[config.mk]
export PLATFORM = ihp-sg13g2
export DESIGN_NAME = sram_bank_flat
export DESIGN_NICKNAME = d
export VERILOG_FILES = /design/src/rtl/sram_bank_if.sv /design/src/rtl/sram_bank.sv /design/src/flat_wrapper.sv
export SDC_FILE = /design/constraint.sdc
export NUM_CORES = 1
export LEC_CHECK = 0
export ABC_AREA = 1
export BUFFER_PORTS_ARGS = -buffer_cell sg13g2_buf_2
export CAP_MARGIN = 30
export CORE_ASPECT_RATIO = 1.2
export CORE_MARGIN = 25
export CORE_UTILIZATION = 45
export CTS_CLUSTER_DIAMETER = 100
export CTS_CLUSTER_SIZE = 6
export DETAILED_ROUTE_END_ITERATION = 6
export SYNTH_ARGS = -nofsm -noshare
export SYNTH_HDL_FRONTEND = slang
export SYNTH_SLANG_ARGS = --single-unit
[constraint.sdc]
create_clock -name clk -period 2.1 [get_ports clk]
set_input_delay 0.105 -clock clk [delete_from_list [all_inputs] [get_ports clk]]
set_output_delay 0.105 -clock clk [all_outputs]
set_load 0.01 [all_outputs]
[src/rtl/sram_bank_if.sv]
// sram_bank_if -- request/response bundle for sram_bank.
//   cs, we, be, ad, din : request from the master (chip select, write enable,
//                         byte enables, word address, write data)
//   dout, rvalid        : registered read data and its one-cycle valid pulse
//   busy                : high while the bank is clearing itself after reset
interface sram_bank_if #(
    parameter int WIDTH     = 32,
    parameter int DEPTH_LOG = 4
);
    localparam int BE_W = WIDTH / 8;

    logic                 cs;
    logic                 we;
    logic [BE_W-1:0]      be;
    logic [DEPTH_LOG-1:0] ad;
    logic [WIDTH-1:0]     din;
    logic [WIDTH-1:0]     dout;
    logic                 rvalid;
    logic                 busy;

    modport master (output cs, we, be, ad, din, input dout, rvalid, busy);
    modport slave  (input cs, we, be, ad, din, output dout, rvalid, busy);
endinterface

[src/rtl/sram_bank.sv]
// sram_bank -- single-port word memory with byte-lane writes, registered
// reads (1 or 2 cycles latency) and a self-clearing sweep after reset.
//   clk    : clock, all state changes on its rising edge
//   rst_n  : asynchronous active-low reset
//   bus    : sram_bank_if.slave (cs/we/be/ad/din in; dout/rvalid/busy out)
// After reset the bank writes zero to every word, one per cycle, holding busy
// high; requests are ignored until that sweep has finished.
module sram_bank #(
    parameter int DEPTH     = 16,
    parameter int WIDTH     = 32,
    parameter int RD_LAT    = 1,
    parameter int DEPTH_LOG = $clog2(DEPTH)
) (
    input  logic        clk,
    input  logic        rst_n,
    sram_bank_if.slave  bus
);
    localparam int BE_W = WIDTH / 8;
    localparam logic [DEPTH_LOG-1:0] LAST_ADDR = DEPTH_LOG'(DEPTH - 1);
    localparam logic [DEPTH_LOG:0]   DEPTH_W   = (DEPTH_LOG + 1)'(DEPTH);

    typedef enum logic {
        ST_CLEAR = 1'b0,
        ST_IDLE  = 1'b1
    } state_t;

    state_t               state_q, state_d;
    logic [DEPTH_LOG-1:0] cnt_q, cnt_d;
    logic                 busy;

    logic                 in_range;
    logic                 wr_acc;
    logic                 rd_acc;

    logic                 mem_we;
    logic [DEPTH_LOG-1:0] mem_addr;
    logic [WIDTH-1:0]     mem_wdata;
    logic [BE_W-1:0]      mem_be;
    logic [WIDTH-1:0]     mem [DEPTH];
    logic [WIDTH-1:0]     rd_word;

    logic                 out_vld;
    logic [WIDTH-1:0]     out_data;
    logic [WIDTH-1:0]     dout_q, dout_d;
    logic                 rvalid_q, rvalid_d;

    // Clear sweep state machine: CLEAR walks the counter over every word once.
    always_comb begin
        state_d = state_q;
        cnt_d   = cnt_q;
        busy    = 1'b0;
        case (state_q)
            ST_CLEAR: begin
                busy = 1'b1;
                if (cnt_q == LAST_ADDR) begin
                    state_d = ST_IDLE;
                    cnt_d   = '0;
                end else begin
                    cnt_d = cnt_q + 1'b1;
                end
            end
            ST_IDLE: begin
                state_d = ST_IDLE;
            end
            default: begin
                state_d = ST_CLEAR;
            end
        endcase
    end

    // Addresses past the last word (non-power-of-2 depth) are never stored to
    // and read back as zero.
    assign in_range = ({1'b0, bus.ad} < DEPTH_W);
    assign wr_acc   = bus.cs & bus.we & ~busy & in_range;
    assign rd_acc   = bus.cs & ~bus.we & ~busy;
    assign rd_word  = in_range ? mem[bus.ad] : '0;

    // The single write port is shared: the sweep owns it while busy.
    always_comb begin
        mem_we    = wr_acc;
        mem_addr  = bus.ad;
        mem_wdata = bus.din;
        mem_be    = bus.be;
        if (busy) begin
            mem_we    = 1'b1;
            mem_addr  = cnt_q;
            mem_wdata = '0;
            mem_be    = '1;
        end
    end

    always_ff @(posedge clk) begin
        if (mem_we) begin
            for (int i = 0; i < BE_W; i++) begin
                if (mem_be[i]) begin
                    mem[mem_addr][8*i +: 8] <= mem_wdata[8*i +: 8];
                end
            end
        end
    end

    // Read pipeline. With two cycles of latency the word is captured in an
    // intermediate register at the accepting edge, so a later write to the
    // same address cannot disturb the data already in flight.
    generate
        if (RD_LAT == 2) begin : g_lat2
            logic             s1_vld_q, s1_vld_d;
            logic [WIDTH-1:0] s1_data_q, s1_data_d;

            always_comb begin
                s1_vld_d  = rd_acc;
                s1_data_d = s1_data_q;
                if (rd_acc) begin
                    s1_data_d = rd_word;
                end
            end

            always_ff @(posedge clk or negedge rst_n) begin
                if (!rst_n) begin
                    s1_vld_q  <= 1'b0;
                    s1_data_q <= '0;
                end else begin
                    s1_vld_q  <= s1_vld_d;
                    s1_data_q <= s1_data_d;
                end
            end

            assign out_vld  = s1_vld_q;
            assign out_data = s1_data_q;
        end else begin : g_lat1
            assign out_vld  = rd_acc;
            assign out_data = rd_word;
        end
    endgenerate

    // dout only moves when a read completes; writes never touch it.
    always_comb begin
        rvalid_d = out_vld;
        dout_d   = out_vld ? out_data : dout_q;
    end

    always_ff @(posedge clk or negedge rst_n) begin
        if (!rst_n) begin
            state_q  <= ST_CLEAR;
            cnt_q    <= '0;
            dout_q   <= '0;
            rvalid_q <= 1'b0;
        end else begin
            state_q  <= state_d;
            cnt_q    <= cnt_d;
            dout_q   <= dout_d;
            rvalid_q <= rvalid_d;
        end
    end

    assign bus.dout   = dout_q;
    assign bus.rvalid = rvalid_q;
    assign bus.busy   = busy;
endmodule

[src/flat_wrapper.sv]
// flat-port wrapper written by rule: the top's interface ports become plain ports
module sram_bank_flat 
#(
    parameter int DEPTH     = 16,
    parameter int WIDTH     = 32,
    parameter int RD_LAT    = 1,
    parameter int DEPTH_LOG = $clog2(DEPTH)
)
  (clk, rst_n, bus_cs, bus_we, bus_be, bus_ad, bus_din, bus_dout, bus_rvalid, bus_busy);
  sram_bank_if #(.WIDTH(WIDTH), .DEPTH_LOG(DEPTH_LOG)) bus_i ();
  input  logic clk;
  input  logic rst_n;
  input wire logic [$bits(bus_i.cs)-1:0] bus_cs;
  input wire logic [$bits(bus_i.we)-1:0] bus_we;
  input wire logic [$bits(bus_i.be)-1:0] bus_be;
  input wire logic [$bits(bus_i.ad)-1:0] bus_ad;
  input wire logic [$bits(bus_i.din)-1:0] bus_din;
  output wire logic [$bits(bus_i.dout)-1:0] bus_dout;
  output wire logic [$bits(bus_i.rvalid)-1:0] bus_rvalid;
  output wire logic [$bits(bus_i.busy)-1:0] bus_busy;
  assign bus_i.cs = bus_cs;
  assign bus_i.we = bus_we;
  assign bus_i.be = bus_be;
  assign bus_i.ad = bus_ad;
  assign bus_i.din = bus_din;
  assign bus_dout = bus_i.dout;
  assign bus_rvalid = bus_i.rvalid;
  assign bus_busy = bus_i.busy;
  sram_bank #(.DEPTH(DEPTH), .WIDTH(WIDTH), .RD_LAT(RD_LAT), .DEPTH_LOG(DEPTH_LOG)) u_core (.clk(clk), .rst_n(rst_n), .bus(bus_i));
endmodule
==> flow_metrics.py, run 1 <==
metrics = {
    "critical_path": {
        "crit_type": "reg2reg",
        "cp_max_fo": 8,
        "crit_required_ps": 2300,
        "cp_cell_sequence": "buf_2 -> o21ai_1 -> nor2_1 -> buf_1 -> nand3_1 -> buf_1 -> o21ai_1",
        "cp-endpoint": "u_core.mem[2][31]",
        "r2r-start": "u_core.state_q",
        "crit_start": "u_core.state_q",
        "cp-start-kind": "flip-flop",
        "cp_slowest_stage_delay_ps": 360,
        "rr_worst_depth": 7,
        "crit_path_top_delay_cell": "nand3_1",
        "r2r_setup_slack_ps": 230,
        "cp.arrival_ps": 2070,
        "r2r-end": "u_core.mem[2][31]",
        "crit_path_end_kind": "flip-flop",
    },
    "synthesis": {
        "synthTopCellsByArea": "dfrbpq_1, nand2_1, o21ai_1",
        "ys_seq_elements": 550,
        "synth_comb_area_leader": "simple AND/OR/NAND/NOR gates",
        "yosys.area_share.simple_pct": 26.16,
        "synth_xor_area_share_pct": 0.08252,
        "synth_top_area_share_pct": 51.06,
        "synth_area_leader_cell": "dfrbpq_1",
        "avgSynthCellArea_um2": 15.68,
        "synth_mux_area_share_pct": 0,
        "ys_types": 24,
        "ys_seq_area_share_pct": 51.06,
        "syn_area_um2": 52770,
        "synth-compound-area-share_pct": 10.13,
        "synth_cells": 3366,
        "yosys_warnings": 1,
    },
    "floorplanning": {
        "die_y_um": 425.1,
        "start_util_pct": 45.66,
        "rows": 98,
        "die_w_um": 362.6,
        "num_io_pins": 78,
        "placeableCoreArea_um2": 115600,
        "die_area_um2": 154100,
        "n_tap_cell": 0,
    },
    "global_routing": {
        "grt-busiest-layer": "Metal2",
        "antenna_found_initial": 0,
        "grt_overflow": 0,
        "metal3_usage_pct": 13.73,
        "gr-usage-metal4_pct": 0.03502,
        "grt_pass1_vias": 22550,
        "grt_util_all_layers_pct": 8.408,
        "grt_pass1_wl_mm": 154.2,
        "metal2_usage_pct": 20.48,
        "grt_start_max_net_pins": 17,
    },
    "layout": {
        "fill_cells": 6657,
        "final_nets": 4182,
        "finish.utilization_pct": 51.53,
        "seq_area_um2": 26940,
        "fin_cells": 4141,
        "multi_input_comb_area_um2": 19190,
        "antenna_cells": 0,
        "layout-drive-gt1-share_pct": 7.341,
        "area_growth_pct": 12.87,
    },
    "route": {
        "drc": 0,
        "vias": 22840,
        "antenna_left": 0,
        "wl_mm": 101.6,
        "avgViaCountPerCell": 5.516,
        "post_drt_wl_per_cell_um": 24.53,
        "first_iter_violations": 1195,
        "dr.pass1.iters": 4,
    },
    "run_status": {
        "outcome": "finished with violations",
        "violations": "fanout limit",
    },
    "placement": {
        "numPortBuffers": 77,
        "routabilityCongestion": 0.4854,
        "place_hpwl_mm": 76.78,
        "dp.cells": 4021,
    },
    "power_and_ir_drop": {
        "p_switching_uw": 4968,
        "swShare_pct": 17.15,
        "internal-power_uw": 23990,
        "combPwrFrac_pct": 6.4,
        "pwr-share-seq_pct": 54.6,
        "power_density_nw_per_um2": 486.3,
        "peakVddDrop_mv": 29.42,
        "clkPwrFrac_pct": 39.0,
        "leakage_uw": 3.806,
    },
    "clock_tree": {
        "numCtsBuffers": 109,
        "clk_pin_slew_worst_paths_ps": 20,
        "clk_path_buf_depth": 3,
        "clockRootBuffer": "buf_16",
        "cts_tree": "built",
        "htree_levels": 4,
        "cts_setup_buffers": 0,
        "clk_latency_ps": 340,
        "clock-sinks": 550,
    },
    "timing": {
        "tightest_slew_ps": 438.1,
        "hold_viol_final": 0,
        "setup_tns_ps": 0,
        "fin_crit_ps": 1875,
        "setup-violations-final": 0,
        "drv_fanout": 1,
        "slew_viol_final": 0,
        "hold_ws_ps": 57.60,
        "rsz0062_at_grt": "no",
        "clock_skew_ps": 9.969,
        "fin_crit_sh_pct": 89.28,
        "fmax_ghz": 0.5334,
        "slew_headroom_pct": 82.53,
    },
    "run": {
        "maxCapViolCount": 0,
    },
    "hold_path": {
        "hp-class": "in2async",
    },
}
[flip-flops by register name, summed over array words and instances (netlist names)]
| name | count |
|---|---|
| u_core.bus.rvalid | 1 |
| u_core.mem | 512 |
| u_core.state_q | 1 |
| u_core.cnt_q | 4 |
| u_core.bus.dout | 32 |
[cell usage after synthesis]
master	instances
tiehi	1
buf_1	112
and2_1	7
nor2b_1	15
inv_2	5
a21oi_1	61
nand2_2	57
nand2b_1	82
and2_2	7
buf_8	80
nor2_1	40
inv_1	122
a21oi_2	2
nand2_1	1255
buf_2	73
buf_16	49
nand3b_1	18
o21ai_1	525
dfrbpq_1	550
nor2_2	4
xnor2_1	3
inv_8	1
buf_4	22
nand3_1	275
[what timing repair did]
action                                 CTS  global route
gates resized for setup                  0             0
hold buffers                             6             0
endpoints found under the hold margin    7             0
[per-layer routing]
| metal | wire length, um | share of wire, % |
|---|---|---|
| Metal2 | 53720 | 53 |
| Metal4 | 2676 | 2.6 |
| Metal3 | 45080 | 44 |
| Metal5 | 101 | 0.099 |
[worst min path at each step]
stage	start	end	slack (ps)	depth (start not counted)
5_1_grt	rst_n	u_core.bus.dout[18]	9	1
6_report	rst_n	u_core.bus.dout[18]	60	1
3_3_place_gp	u_core.mem[1][4]	u_core.mem[1][4]	270	2
2_1_floorplan	rst_n	u_core.bus.dout[0]	200	0
4_1_cts	rst_n	u_core.bus.dout[18]	7	1
3_5_place_dp	u_core.mem[3][21]	u_core.mem[3][21]	280	2
[power groups by stage]
| stage | combinational, uW | sequential [uW] | clock, uW |
|---|---|---|---|
| global placement | 1790 | 15900 | 0 |
| floorplan | 1340 | 15800 | 0 |
| global route | 2110 | 15900 | 11800 |
| finish | 1850 | 15800 | 11300 |
| CTS | 1840 | 15800 | 11400 |
| detailed placement | 1830 | 15900 | 0 |
[worst max-delay path: cells and delay by family (launching register included)]
kind / cells / cell delay [ps]
DFF: 1 / 240
AOI/OAI and AO/OA: 2 / 280
buffers and inverters: 3 / 670
and+or+nand+nor: 2 / 540
[cell families (layout without fill, tap and decap cells)]
logic type / count (synthesis) / after routing
buf+inv: 464 / 728
other cells: 1 / 512
flops: 550 / 550
simple gates: 1760 / 1760
xor+xnor: 3 / 3
compound gates: 588 / 588
[area by class of cell]
| cell class | instances | share of cell area [%] |
|---|---|---|
| Sequential cell | 550 | 45.24 |
| Multi-Input combinational cell | 2351 | 32.23 |
| Clock buffer | 113 | 8.606 |
| Timing Repair Buffer | 486 | 6.470 |
| Tie cell | 512 | 6.239 |
| Inverter | 128 | 1.206 |
| Clock inverter | 1 | 0.01219 |
[through the flow]
step	setup WS, ps	power, uW	cell area, um2
detailed placement	275.6	17750	54330
global route	67.97	29760	59560
floorplan	854.9	17160	56480
finish	225.2	28960	59560
CTS	274.7	29020	59560
global placement	345.7	17700	54330
[cell usage in the layout, fill, tap and decap left out, drive strengths merged]
cell         instances
nand2b              82
nor2b               15
nand2             1312
nand3b              18
nand3              275
xnor2                3
o21ai              525
and2                14
tiehi              512
a21oi               63
nor2                44
dlygate4sd3          6
inv                129
buf                593
dfrbpq             550
No activity file was read; power rests on OpenSTA's default activity.
==> run 2, diff against run 1 <==
Settings changed: ABC_AREA 1 to 0, PLACE_DENSITY_LB_ADDON set to 0.15.
==> flow_metrics.py, run 2 <==
metrics = {
    "run_status": {
        "outcome": "finished with violations",
        "violations": "fanout limit",
    },
    "timing": {
        "hold_viol_final": 0,
        "slew_viol_final": 0,
        "tightest_slew_ps": 796.7,
        "setup_tns_ps": 0,
        "drv_fanout": 1,
        "fin_crit_sh_pct": 87.77,
        "clock_skew_ps": 6.930,
        "fmax_ghz": 0.5425,
        "rsz0062_at_grt": "no",
        "setup-violations-final": 0,
        "fin_crit_ps": 1843,
        "slew_headroom_pct": 68.22,
        "hold_ws_ps": 68.69,
    },
    "global_routing": {
        "grt_start_max_net_pins": 17,
        "grt_overflow": 0,
        "antenna_found_initial": 0,
        "grt_pass1_vias": 16440,
        "grt_pass1_wl_mm": 130.2,
        "grt_util_all_layers_pct": 8.108,
    },
    "route": {
        "post_drt_wl_per_cell_um": 36.19,
        "avgViaCountPerCell": 6.061,
        "vias": 14720,
        "drc": 0,
        "first_iter_violations": 526,
        "antenna_left": 0,
        "dr.pass1.iters": 4,
        "wl_mm": 87.88,
    },
    "layout": {
        "largest_reg_flops": 512,
        "antenna_cells": 0,
        "final_nets": 2469,
        "multi_input_comb_area_um2": 17420,
        "area_growth_pct": 17.18,
        "seq_area_um2": 26940,
        "layout_common_cells": "dfrbpq_1, mux2_1, tiehi, buf_1, mux4_1",
        "layout_commonest_cell": "dfrbpq_1",
        "top_register": "u_core.mem",
        "fill_cells": 5275,
        "layout-drive-gt1-share_pct": 9.349,
    },
    "hold_path": {
        "hp-class": "in2reg",
    },
    "critical_path": {
        "cp_max_fo": 8,
        "crit_type": "reg2reg",
        "cp.arrival_ps": 2050,
        "crit_path_end_kind": "flip-flop",
        "crit_required_ps": 2310,
        "r2r_setup_slack_ps": 260,
        "cp-start-kind": "flip-flop",
    },
    "synthesis": {
        "ys.flop_type": "dfrbpq_1",
        "yosys_warnings": 1,
        "synthTopCellsByArea": "dfrbpq_1, mux2_1, mux4_1",
        "netlist_top_cells_count": "dfrbpq_1, mux2_1, mux4_1",
        "synth_cells": 1741,
        "ys_types": 31,
        "ys_seq_elements": 550,
        "syn_area_um2": 47340,
        "synth_area_leader_cell": "dfrbpq_1",
        "avgSynthCellArea_um2": 27.19,
        "yosysMostFrequentCell": "dfrbpq_1",
        "synth_top_area_share_pct": 56.92,
        "ys_seq_area_share_pct": 56.92,
    },
    "clock_tree": {
        "clk_pin_slew_worst_paths_ps": 20,
        "cts_tree": "built",
        "numCtsBuffers": 109,
        "clk_latency_ps": 330,
        "clk_path_buf_depth": 3,
        "clock-sinks": 550,
        "clockRootBuffer": "buf_16",
        "cts_resized": 0,
        "htree_levels": 4,
    },
    "floorplanning": {
        "die_area_um2": 140300,
        "die_w_um": 346.1,
        "rows": 93,
        "placeableCoreArea_um2": 103800,
        "start_util_pct": 45.61,
        "num_io_pins": 78,
        "n_tap_cell": 0,
        "die_y_um": 405.3,
    },
    "placement": {
        "place_hpwl_mm": 62.88,
        "numPortBuffers": 77,
        "routabilityCongestion": 0.4826,
    },
    "power_and_ir_drop": {
        "power_density_nw_per_um2": 520.0,
        "peakVddDrop_mv": 8.007,
        "leakage_uw": 3.429,
    },
    "run": {
        "maxCapViolCount": 0,
    },
}
==> run 2: cell count changes in the layout (fill, tap and decap cells not counted), sizes merged, moves of 59 or more <==
| cell | change |
|---|---|
| nand2 | -1270 |
| mux4 | +124 |
| mux2 | +548 |
| nand2b | -78 |
| a21oi | -59 |
| nand3 | -241 |
| buf | -202 |
| o21ai | -455 |
| inv | -120 |
==> run 2: worst max-delay path, stage by stage (launching register included) <==
cell      delay (ps)
dfrbpq_1         230
buf_1            160
buf_1            150
nand3_1          100
o21ai_1           60
buf_1            170
nand3_1          590
mux2_1           260
==> run 2: worst paths after layout <==
kind,startpoint,to,depth (start not counted)
worst min-delay path,bus_din[0],u_core.mem[5][0],3
worst max-delay path,u_core.state_q,u_core.mem[11][17],7
max in group asynchronous,rst_n,u_core.bus.dout[23],3
worst min register to register,u_core.bus.dout[22],u_core.bus.dout[22],2
worst max register to register,u_core.state_q,u_core.mem[11][17],7
min in group asynchronous,rst_n,u_core.bus.dout[14],1
==> run 2: timing repair <==
item                                    CTS  global route
hold buffers                              1             0
endpoints found under the setup margin    0             0
setup buffers                             0             0
endpoints found under the hold margin     1             0
==> run 2: cell type report <==
type                       count  area share [%]
inverter                       8          0.1014
multi-input combinational    965           31.40
clock buffer                 113           9.241
timing repair buffer         279           3.965
tie                          512           6.699
clock inverter                 1         0.01308
sequential                   550           48.58
==> run 2: per-layer routing <==
layer	GRT usage, %	up-vias	routed length, um
Metal5	0	-	0
Metal2	18.87	6913	45730
Metal1	-	7734	-
Metal4	0	0	541
Metal3	13.99	68	41610
==> run 2: power breakdown <==
group / switching (uW) / internal (uW)
Combinational: 717 / 1010
Clock: 3460 / 7790
Sequential: 342 / 15500
==> run 2: through the flow <==
| step | total power [uW] | instances | setup WS [ps] | instance area (um2) | util, % |
|---|---|---|---|---|---|
| detailed placement | 17690 | 2313 | 227.8 | 50320 | 48.49 |
| CTS | 28940 | 2428 | 264.7 | 55470 | 53.45 |
| finish | 28840 | 2428 | 256.8 | 55470 | 53.45 |
| floorplan | 17230 | 2252 | 930.2 | 51040 | - |
| global placement | 17650 | 2313 | 221.9 | 50320 | 48.49 |
| global route | 29550 | 2428 | 82.98 | 55470 | 53.45 |
==> run 2: logic make-up (layout without fill, tap and decap cells) <==
family,count (synthesis),after routing,synth area share (%)
xor gates and xnor gates,4,4,0.1227
muxes,672,672,30.99
DFF,550,550,56.92
buffers and inverters,225,401,6.267
AOI/OAI and AO/OA,108,108,2.201
and+or+nand+nor,181,181,3.484
other,1,512,0.01533
